===== src/rtl/sum_accumulator.sv =====
`default_nettype none
// ============================================================================
//  Module      : sum_accumulator
//  Description : Accepts a stream of 3-bit adder sums over a valid/ready
//                handshake, accumulates N_SAMPLES of them into a saturating
//                ACC_W-bit total and presents that total with a sticky
//                saturation flag on an output valid/ready handshake.
//  Revision    : 1.0 - initial release
// ============================================================================
module sum_accumulator #(
    parameter int N_SAMPLES = 4,
    parameter int ACC_W     = 8
) (
    input  logic             clk,
    input  logic             rst,
    input  logic             clear,
    input  logic             in_valid,
    output logic             in_ready,
    input  logic [2:0]       in_sum,
    output logic             out_valid,
    input  logic             out_ready,
    output logic [ACC_W-1:0] out_total,
    output logic             out_ovf
);

    // Sample counter only needs to reach N_SAMPLES-1; keep at least one bit.
    localparam int c_cnt_w = (N_SAMPLES > 1) ? $clog2(N_SAMPLES) : 1;
    localparam logic [c_cnt_w-1:0] c_cnt_last = c_cnt_w'(N_SAMPLES - 1);

    typedef enum logic [0:0] {
        ST_ACCUM = 1'b0,
        ST_HOLD  = 1'b1
    } state_t;

    state_t             r_state;
    logic [ACC_W-1:0]   r_acc;
    logic [c_cnt_w-1:0] r_cnt;
    logic               r_ovf;
    logic               r_in_ready;
    logic               r_out_valid;
    logic [ACC_W-1:0]   r_out_total;
    logic               r_out_ovf;

    logic               w_accept;
    logic [ACC_W:0]     w_next;
    logic               w_sat;
    logic [ACC_W-1:0]   w_acc_sat;
    logic               w_ovf_next;

    // Saturating add of the incoming sum, carried out one bit wider than acc.
    always_comb begin
        w_accept   = in_valid & r_in_ready;
        w_next     = {1'b0, r_acc} + {{(ACC_W - 2){1'b0}}, in_sum};
        w_sat      = w_next[ACC_W];
        w_acc_sat  = w_sat ? {ACC_W{1'b1}} : w_next[ACC_W-1:0];
        w_ovf_next = r_ovf | w_sat;
    end

    // Accumulate / hold state machine; clear overrides accept and handshake.
    always_ff @(posedge clk or posedge rst) begin
        if (rst) begin
            r_state     <= ST_ACCUM;
            r_acc       <= '0;
            r_cnt       <= '0;
            r_ovf       <= 1'b0;
            r_in_ready  <= 1'b1;
            r_out_valid <= 1'b0;
            r_out_total <= '0;
            r_out_ovf   <= 1'b0;
        end else if (clear) begin
            // out_total/out_ovf intentionally keep their last value.
            r_state     <= ST_ACCUM;
            r_acc       <= '0;
            r_cnt       <= '0;
            r_ovf       <= 1'b0;
            r_in_ready  <= 1'b1;
            r_out_valid <= 1'b0;
        end else begin
            case (r_state)
                ST_ACCUM: begin
                    if (w_accept) begin
                        r_acc <= w_acc_sat;
                        r_ovf <= w_ovf_next;
                        if (r_cnt == c_cnt_last) begin
                            r_state     <= ST_HOLD;
                            r_in_ready  <= 1'b0;
                            r_out_valid <= 1'b1;
                            r_out_total <= w_acc_sat;
                            r_out_ovf   <= w_ovf_next;
                        end else begin
                            r_cnt <= r_cnt + 1'b1;
                        end
                    end
                end
                ST_HOLD: begin
                    // Restart only after the handshake; no same-cycle pass-through.
                    if (out_ready) begin
                        r_state     <= ST_ACCUM;
                        r_acc       <= '0;
                        r_cnt       <= '0;
                        r_ovf       <= 1'b0;
                        r_in_ready  <= 1'b1;
                        r_out_valid <= 1'b0;
                    end
                end
                default: begin
                    r_state     <= ST_ACCUM;
                    r_in_ready  <= 1'b1;
                    r_out_valid <= 1'b0;
                end
            endcase
        end
    end

    assign in_ready  = r_in_ready;
    assign out_valid = r_out_valid;
    assign out_total = r_out_total;
    assign out_ovf   = r_out_ovf;

endmodule
`default_nettype wire


===== config.mk =====
export PLATFORM = ihp-sg13g2
export DESIGN_NAME = sum_accumulator
export DESIGN_NICKNAME = d
export VERILOG_FILES = /design/src/rtl/sum_accumulator.sv
export SDC_FILE = /design/constraint.sdc
export NUM_CORES = 1
export LEC_CHECK = 0
export CAP_MARGIN = 20
export CORE_MARGIN = 24
export CORE_UTILIZATION = 50
export CTS_CLUSTER_SIZE = 5
export DETAILED_ROUTE_END_ITERATION = 7
export DONT_BUFFER_PORTS = 1
export MAX_ROUTING_LAYER = Metal4
export PLACE_DENSITY = 0.67
export RECOVER_POWER = 100
export SKIP_CTS_REPAIR_TIMING = 1
export SLEW_MARGIN = 20
export SYNTH_ARGS = -nofsm -noshare
export SYNTH_HDL_FRONTEND = slang
export SYNTH_SLANG_ARGS = --single-unit

===== constraint.sdc =====
create_clock -name clk -period 1.5 [get_ports clk]
set_input_delay 0.225 -clock clk [delete_from_list [all_inputs] [get_ports clk]]
set_output_delay 0.225 -clock clk [all_outputs]
set_load 0.005 [all_outputs]

==> results.tsv, run 1 <==
stage	metric	value	unit
outcome	status	finished clean	
hold_path	Hold Path Stages	1	
detailed_routing	routed via count divided by cell count	6.75	
placed_design	dpl cells	153	
hold_path	Min-Delay Path Class	primary input to register	
cts	Worst-Skew Late Latency	0.21	ns
finish	Layout fillers	253	
pwr	Power Total	1.26	mW
cts	TritonCTS clock tree	done	
detailed_routing	total wire length	4.07	mm
cts	Worst-path clk slew	0.08	ns
finish	Nets	168	
critical_path	Max FO, Critical Path	8	
critical_path	reg-to-reg endpoint	out_total[5]	
floorplanning	Tap Cells	0	
logic_synthesis	synthesized area	2290	um2
timing	Setup violations, final	0	
global_routing	GRT Total Usage	0.0602	
detailed_routing	Initial DRT Pass Iterations	4	
placed_design	Placer Congestion	0.595	
floorplanning	standard-cell rows	17	
timing	max-fanout violation count	0	
critical_path	WP data arrival	1.36	ns
cts	CTS Sinks	23	
logic_synthesis	Ys Warns	1	
timing	unrepaired setup endpoints after global routing	no	
logic_synthesis	Post-Syn Nets	156	
critical_path	critical path class	register to register	
global_routing	initial antenna violation count	0	
pwr	Leakage	132	nW
pwr	Power Density	539	nW/um2
logic_synthesis	Synth area leader	dfrbpq_1	
floorplanning	Die Span X	116	um
floorplanning	Die Y	116	um
floorplanning	area of the die	13400	um2
floorplanning	Top Ports	19	
logic_synthesis	Unique masters post-synth	26	
detailed_routing	WL/cell	25.6	um
timing	final cycle utilization of the critical path	0.864	
critical_path	setup slack, reg-to-reg	0.20	ns
logic_synthesis	Post-synth top cells	o21ai_1, dfrbpq_1, inv_1	
floorplanning	Initial Util	0.527	
job	max cap viols	0	
pwr	Reg power frac	0.752	
pwr	Switch Pwr	0.237	mW
timing	normalized max-slew margin	0.866	
detailed_routing	DRC violations left	0	
timing	fin crit period	1.30	ns
logic_synthesis	Avg Inst Size Synth	15.5	um2
timing	Worst Hold Margin	0.0609	ns
logic_synthesis	Most used DFF post-synth	dfrbpq_1	
pwr	Peak VDD IR	1.84	mV
global_routing	global-route wire length before repair	6.61	mm
finish	Antenna Cells	0	
critical_path	CP endpoint kind	register	
logic_synthesis	post-synthesis cell count	148	
critical_path	cell family with most CP delay	simple AND/OR/NAND/NOR gates	
finish	layout cell share with drive strength beyond 1	0.0566	
hold_path	Worst Hold End	r_ovf	
critical_path	Crit. path cell count	6	
detailed_routing	Vias	1073	
critical_path	CP bufs+invs	1	
timing	Pins Over Slew Limit	0	
placed_design	IO Port Bufs	0	
cts	CTS Buf Count	5	
timing	Setup WS post-layout	0.204	ns
detailed_routing	ANT nets after route	0	
logic_synthesis	register area share after synthesis	0.492	
pwr	Int Pwr	1.03	mW
finish	multi-input logic area	1020	um2
placed_design	Place WS	0.232	ns
critical_path	CP Data Required Time	1.57	ns
floorplanning	core area	4350	um2
global_routing	grt total ovfl	0	
pwr	part of the power in the clock network	0.160	
cts	H-tree levels	2	
hold_path	Hold Startpoint	clear	
timing	worst-margin pin slew	0.337	ns
finish	FF/Latch Area	1130	um2
logic_synthesis	top cells by area, synth	dfrbpq_1, o21ai_1, a21oi_1	
finish	fin cells	159	
global_routing	vias in the first global route	1091	
critical_path	Critical Path, Cell by Cell	nand2b_1, nor3_2, nand3_1, buf_1, a21oi_1, a221oi_1	
cts	Max Root-Sink Buffers	2	
critical_path	worst flop-to-flop path startpoint	in_ready	
pwr	Net Sw Frac	0.187	
placed_design	hpwl dp	3.09	mm
timing	f_max	772	MHz
finish	area grow syn2layout	2.45	%
critical_path	CP max stage delay	0.25	ns
logic_synthesis	most frequent cell after synthesis	o21ai_1	
cts	clk root buf	buf_2	
detailed_routing	1st-iter DRT viols	102	
global_routing	largest net degree at the start of global routing	9	
pwr	Logic pwr share	0.088	
critical_path	critical path's slowest cell	nor3_2	
critical_path	FF-to-FF path depth	6	
timing	setup TNS	0	ns
logic_synthesis	top cell type's share of synthesized area	0.492	
timing	clk_skew	0.0148	ns
critical_path	CP Launch Type	register	
timing	Fin. Hold Viols	0	
logic_synthesis	synthesis-stage register bit count	23	
==> power groups by stage <==
stage	Clock, mW	Combinational, mW	Sequential, mW
after floorplan	0	0.0922	0.955
after global placement	0	0.110	0.972
after detailed placement	0	0.113	0.973
after CTS	0.205	0.113	0.957
after global routing	0.230	0.128	0.960
final	0.202	0.112	0.951
==> registers in the layout (all words and copies together) (netlist names) <==
signal     cells
out_total      8
r_ovf          1
r_state        1
r_cnt          2
r_acc          8
in_ready       1
out_ovf        1
out_valid      1
==> stage by stage <==
stage | util | cell area, um2
final | 0.540 | 2350
after global routing | 0.540 | 2350
after CTS | 0.543 | 2360
after detailed placement | 0.531 | 2310
after global placement | 0.531 | 2310
after floorplan | - | 2290
==> logic make-up after synthesis <==
logic type	count (synthesis)	synth area share
and+or+nand+nor	52	0.219
AOI/OAI and AO/OA	49	0.211
DFF	23	0.492
buffers and inverters	21	0.0594
xor gates and xnor gates	3	0.0190
==> worst max-delay path by stage <==
stage | to | slack [ns] | from
floorplan | out_total[6] | 0.46 | in_sum[1]
global placement | out_total[5] | 0.24 | in_ready
detailed placement | out_total[5] | 0.23 | in_ready
CTS | out_total[5] | 0.20 | in_ready
global route | out_total[3] | 0.07 | r_acc[1]
finish | out_total[5] | 0.20 | in_ready
==> routing by layer <==
metal | wire length (um) | GRT usage | vias to the layer above | share of wire
Metal1 | - | - | 558 | -
Metal3 | 1890 | 0.0707 | 12 | 0.47
Metal5 | 0 | - | - | 0
Metal2 | 2110 | 0.107 | 503 | 0.52
Metal4 | 63 | 0 | 0 | 0.015
==> cell usage in the layout, fill, tap and decap left out <==
cell and instances:
o21ai_1 24, dfrbpq_1 23, inv_1 20, a21oi_1 16, nor2_1 12, nand3_1 7, nand2_1 7, buf_1 7
nor3_1 5, buf_2 5, a22oi_1 4, a221oi_1 4, nor3_2 4, or2_1 3, and3_1 3, nor2b_1 2
and2_1 2, nand2b_1 2, xnor2_1 2, and4_1 2, nand3b_1 1, nand4_1 1, xor2_1 1, a21o_1 1
nor4_1 1
==> final cells by class <==
type	count	area share
Inverter	19	0.0440
Timing Repair Buffer	7	0.0216
Clock buffer	5	0.0193
Multi-Input combinational cell	104	0.433
Sequential cell	23	0.480
Clock inverter	1	0.00232
Note: power is estimated with default switching activity, not from simulation.
==> inputs of run 2 (changes only) <==
Settings changed: RECOVER_POWER 100 to 50.
==> results.tsv, run 2 (synthesis results as in run 1) <==
stage	metric	value	unit	change
outcome	status	finished clean		
cts	H-tree levels	2		unchanged
detailed_routing	DRC violations left	0		unchanged
detailed_routing	Initial DRT Pass Iterations	4		unchanged
detailed_routing	WL/cell	25.6	um	unchanged
detailed_routing	WL Metal2	2.10	mm	-0.28%
finish	Antenna Cells	0		unchanged
timing	max-fanout violation count	0		unchanged
critical_path	Critical Path, Cell by Cell	nand2b_1, nor3_2, and3_1, buf_1, o21ai_1, o21ai_1		
critical_path	CP Launch Type	register		
pwr	Power Density	536	nW/um2	-0.55%
finish	Nets	168		unchanged
global_routing	global-route wire length before repair	6.61	mm	unchanged
detailed_routing	ANT nets after route	0		unchanged
hold_path	Worst Hold End	r_ovf		
placed_design	Placer Congestion	0.595		unchanged
critical_path	Max FO, Critical Path	8		unchanged
hold_path	Hold Path Stages	1		unchanged
finish	final core utilization	0.543		+0.00292
timing	unrepaired setup endpoints after global routing	no		
global_routing	GRT Total Usage	0.0602		unchanged
floorplanning	Tap Cells	0		unchanged
placed_design	hpwl dp	3.09	mm	unchanged
placed_design	Place WS	0.232	ns	unchanged
timing	fin crit period	1.29	ns	-0.00335 ns
detailed_routing	Routed Metal4 length	82	um	+30%
timing	Worst Hold Margin	0.0619	ns	+0.00106 ns
placed_design	placed standard-cell area	2310	um2	unchanged
pwr	Leakage	131	nW	-0.47%
floorplanning	Initial Util	0.527		unchanged
critical_path	reg-to-reg endpoint	out_total[1]		
global_routing	largest net degree at the start of global routing	9		unchanged
floorplanning	area of the die	13400	um2	unchanged
detailed_routing	total wire length	4.07	mm	unchanged
hold_path	Hold Startpoint	clear		
timing	normalized max-slew margin	0.867		+0.00109
cts	TritonCTS clock tree	done		
timing	Setup WS post-layout	0.208	ns	+0.00335 ns
floorplanning	Die Span X	116	um	unchanged
finish	most frequent cells in the layout	o21ai_1, dfrbpq_1, inv_1		
critical_path	most frequent cell on the critical path	o21ai_1		
pwr	Int Pwr	1.03	mW	about the same
pwr	Peak VDD IR	1.86	mV	+1.4%
critical_path	critical path's slowest cell	and3_1		
detailed_routing	Metal3 WL	1.88	mm	-0.69%
floorplanning	standard-cell rows	17		unchanged
floorplanning	Top Ports	19		unchanged
timing	setup TNS	0	ns	unchanged
hold_path	Min-Delay Path Class	primary input to register		
finish	layout cell share with drive strength beyond 1	0.0692		+0.0126
global_routing	vias in the first global route	1091		unchanged
timing	Fin. Hold Viols	0		unchanged
timing	f_max	774	MHz	+0.26%
critical_path	FF-to-FF path depth	6		unchanged
critical_path	WP data arrival	1.37	ns	about the same
cts	Worst-Skew Late Latency	0.21	ns	about the same
timing	clk_skew	0.0141	ns	-0.000650 ns
pwr	Power Total	1.26	mW	about the same
finish	design area	2360	um2	+0.54%
placed_design	IO Port Bufs	0		unchanged
pwr	Reg power frac	0.752		about the same
cts	CTS Buf Count	5		unchanged
critical_path	CP max stage delay	0.26	ns	about the same
timing	Setup violations, final	0		unchanged
detailed_routing	1st-iter DRT viols	100		-2.0%
detailed_routing	routed via count divided by cell count	6.87		+1.8%
floorplanning	core area	4350	um2	unchanged
cts	CTS Sinks	23		unchanged
detailed_routing	Vias	1092		+1.8%
pwr	Net Sw Frac	0.187		-0.000501
critical_path	worst flop-to-flop path startpoint	in_ready		
critical_path	setup slack, reg-to-reg	0.21	ns	about the same
pwr	Switch Pwr	0.236	mW	-0.27%
job	max cap viols	0		unchanged
critical_path	CP Data Required Time	1.57	ns	about the same
finish	fin cells	159		unchanged
cts	clk root buf	buf_2		
cts	Max Root-Sink Buffers	2		unchanged
critical_path	critical path class	register to register		
timing	final cycle utilization of the critical path	0.862		-0.00223
finish	area grow syn2layout	3.01	%	
timing	worst-margin pin slew	0.334	ns	-0.00273 ns
pwr	Logic pwr share	0.089		about the same
placed_design	dpl cells	153		unchanged
floorplanning	Die Y	116	um	unchanged
global_routing	initial antenna violation count	0		unchanged
pwr	part of the power in the clock network	0.159		about the same
timing	Pins Over Slew Limit	0		unchanged
global_routing	grt total ovfl	0		unchanged
cts	Worst-path clk slew	0.08	ns	about the same
finish	most common cell after layout, fill and taps aside	o21ai_1		
critical_path	CP endpoint kind	register		
==> run 2: changes by cell type in the layout (fill, tap and decap cells not counted) <==
cell | previous run | this run
a21oi_2 | 0 | 1
nor3_1 | 5 | 4
nor3_2 | 4 | 5
a21oi_1 | 16 | 15
==> run 2: routing by layer <==
metal	part of all wire	vias up	global-route usage
Metal5	0	-	-
Metal4	0.020	0	0
Metal3	0.46	19	0.0707
Metal2	0.52	514	0.107
Metal1	-	559	-
==> run 2: layout make-up <==
cell class                      instances  area, um2
Sequential cell                        23       1130
Fill cell                             252       1990
Inverter                               19        103
Multi-Input combinational cell        104       1030
Timing Repair Buffer                    7       50.8
Clock buffer                            5       45.4
Clock inverter                          1       5.44
==> run 2: worst max-delay path by stage <==
| stage | end | from | slack, ns |
|---|---|---|---|
| detailed placement | out_total[5] | in_ready | 0.23 |
| finish | out_total[1] | in_ready | 0.21 |
| floorplan | out_total[6] | in_sum[1] | 0.46 |
| global placement | out_total[5] | in_ready | 0.24 |
| CTS | out_total[5] | in_ready | 0.20 |
| global route | out_total[1] | r_acc[1] | 0.08 |
==> run 2: power by group through the flow <==
stage	Combinational [mW]	Clock, mW	Sequential, mW
floorplan	0.0922	0	0.955
global placement	0.110	0	0.972
detailed placement	0.113	0	0.973
CTS	0.113	0.205	0.957
global route	0.129	0.230	0.960
finish	0.112	0.201	0.951
==> run 2: worst max-delay path, delay by kind of cell, from the launching register on <==
kind            cells  cell delay (ns)
flops               1             0.21
buf+inv             1             0.19
simple gates        3             0.64
compound gates      2             0.13
==> inputs of run 3 (changes only) <==
Settings changed: CORE_UTILIZATION 50 to 45, MAX_ROUTING_LAYER Metal4 to unset, PLACE_DENSITY 0.67 to unset.
==> results.tsv, run 3 (synthesis results as in run 1) <==
stage	metric	value	unit	change
detailed_routing	WL/cell	26.9	um	+5.1%
critical_path	cell family with most CP delay	simple AND/OR/NAND/NOR gates		
pwr	Leakage	161	nW	+23%
floorplanning	Initial Util	0.474		-0.0528
placed_design	Placer Congestion	0.481		-19%
floorplanning	core area	4830	um2	+11%
detailed_routing	routed via count divided by cell count	6.97		+1.6%
finish	layout cell share with drive strength beyond 1	0.0755		+0.00629
timing	normalized max-slew margin	0.868		+0.00103
finish	Antenna Cells	0		unchanged
cts	Worst-Skew Late Latency	0.19	ns	-0.02 ns
critical_path	CP bufs+invs	1		unchanged
critical_path	FF-to-FF path depth	6		unchanged
cts	clk root buf	buf_4		
hold_path	Worst Hold End	r_ovf		
detailed_routing	Initial DRT Pass Iterations	4		unchanged
critical_path	critical path class	register to register		
job	max cap viols	0		unchanged
global_routing	initial antenna violation count	0		unchanged
critical_path	CP Data Required Time	1.57	ns	about the same
critical_path	Max FO, Critical Path	8		unchanged
global_routing	largest net degree at the start of global routing	9		unchanged
timing	Setup violations, final	0		unchanged
detailed_routing	ANT nets after route	0		unchanged
finish	most common cell after layout, fill and taps aside	o21ai_1		
timing	max-fanout violation count	0		unchanged
critical_path	Critical Path, Cell by Cell	nand2b_1, nor3_2, nand3_1, buf_1, nor2_1, a22oi_1		
floorplanning	area of the die	14200	um2	+6.4%
critical_path	WP data arrival	1.39	ns	+0.02 ns
critical_path	worst flop-to-flop path startpoint	in_ready		
global_routing	global-route wire length before repair	6.96	mm	+5.3%
finish	Nets	168		unchanged
timing	Worst Hold Margin	0.0796	ns	+0.0177 ns
critical_path	CP Launch Type	register		
hold_path	Min-Delay Path Class	primary input to register		
hold_path	Hold Startpoint	clear		
placed_design	hpwl dp	3.22	mm	+4.3%
floorplanning	Top Ports	19		unchanged
timing	worst-margin pin slew	0.332	ns	-0.00258 ns
placed_design	IO Port Bufs	0		unchanged
critical_path	critical path's slowest cell	nand3_1		
detailed_routing	Vias	1109		+1.6%
detailed_routing	total wire length	4.27	mm	+5.1%
floorplanning	standard-cell rows	18		+1
detailed_routing	1st-iter DRT viols	91		-9.0%
global_routing	grt total ovfl	0		unchanged
critical_path	CP max stage delay	0.30	ns	+0.04 ns
critical_path	CP endpoint kind	register		
detailed_routing	DRC violations left	0		unchanged
cts	Max Root-Sink Buffers	2		unchanged
cts	CTS Buf Count	5		unchanged
timing	final cycle utilization of the critical path	0.882		+0.0201
floorplanning	Die Y	119	um	+3.2%
timing	unrepaired setup endpoints after global routing	no		
floorplanning	Die Span X	119	um	+3.2%
timing	fin crit period	1.32	ns	+0.0302 ns
finish	area grow syn2layout	4.28	%	
timing	setup TNS	0	ns	unchanged
timing	f_max	756	MHz	-2.3%
pwr	Power Total	1.33	mW	+5.4%
timing	Fin. Hold Viols	0		unchanged
hold_path	Hold Path Stages	1		unchanged
cts	H-tree levels	2		unchanged
global_routing	GRT Total Usage	0.0445		-0.0157
pwr	Power Density	558	nW/um2	+4.1%
global_routing	vias in the first global route	1149		+5.3%
outcome	status	finished clean		
cts	CTS Sinks	23		unchanged
critical_path	reg-to-reg endpoint	out_total[3]		
pwr	Peak VDD IR	1.76	mV	-5.5%
cts	Worst-path clk slew	0.05	ns	-0.03 ns
timing	Pins Over Slew Limit	0		unchanged
floorplanning	Tap Cells	0		unchanged
critical_path	setup slack, reg-to-reg	0.18	ns	-0.03 ns
timing	clk_skew	0.00595	ns	-0.00815 ns
cts	TritonCTS clock tree	done		
finish	most frequent cells in the layout	o21ai_1, dfrbpq_1, inv_1		
-- run 3: cell types whose count changed in the layout (fill, tap and decap cells not counted) --
| cell | delta |
|---|---|
| buf_2 | -4 |
| buf_1 | -1 |
| buf_4 | +5 |
-- run 3: worst register-to-register path: stages (launching register included) --
cell	delay, ns
dfrbpq_1	0.21
nand2b_1	0.12
nor3_2	0.24
nand3_1	0.30
buf_1	0.20
nor2_1	0.08
a22oi_1	0.05
-- run 3: layout make-up --
cell class | count | area (um2)
Multi-Input combinational cell | 104 | 1030
Clock inverter | 1 | 5.44
Timing Repair Buffer | 7 | 52.6
Sequential cell | 23 | 1130
Inverter | 19 | 103
Clock buffer | 5 | 72.6
Fill cell | 287 | 2440
-- run 3: how the worst max path moves through the flow --
stage	startpoint	to	slack, ns	cells past startpoint
final	in_ready	out_total[3]	0.18	6
after global routing	in_ready	out_total[3]	0.02	6
after CTS	in_ready	out_total[3]	0.18	6
after detailed placement	in_ready	out_total[3]	0.20	6
after global placement	in_ready	out_total[3]	0.19	6
after floorplan	in_sum[1]	out_total[6]	0.46	5
-- run 3: through the flow --
stage | utilization | worst slack (ns) | instances | area (um2)
global placement | 0.478 | 0.194 | 153 | 2310
CTS | 0.494 | 0.184 | 159 | 2390
detailed placement | 0.478 | 0.196 | 153 | 2310
global route | 0.494 | 0.0216 | 159 | 2390
floorplan | - | 0.461 | 148 | 2290
finish | 0.494 | 0.178 | 159 | 2390
-- run 3: metal layers --
layer / up-vias / routed length [um] / track usage
Metal2: 533 / 2050 / 0.102
Metal1: 564 / - / -
Metal4: 0 / 89 / 0.00100
Metal3: 12 / 2130 / 0.0775
Metal5: - / 0 / 0
-- run 3: report_power, final --
| group | internal [mW] | switching [mW] |
|---|---|---|
| clock | 0.125 | 0.137 |
| combinational | 0.0478 | 0.0654 |
| sequential | 0.917 | 0.0403 |
| total | 1.09 | 0.242 |
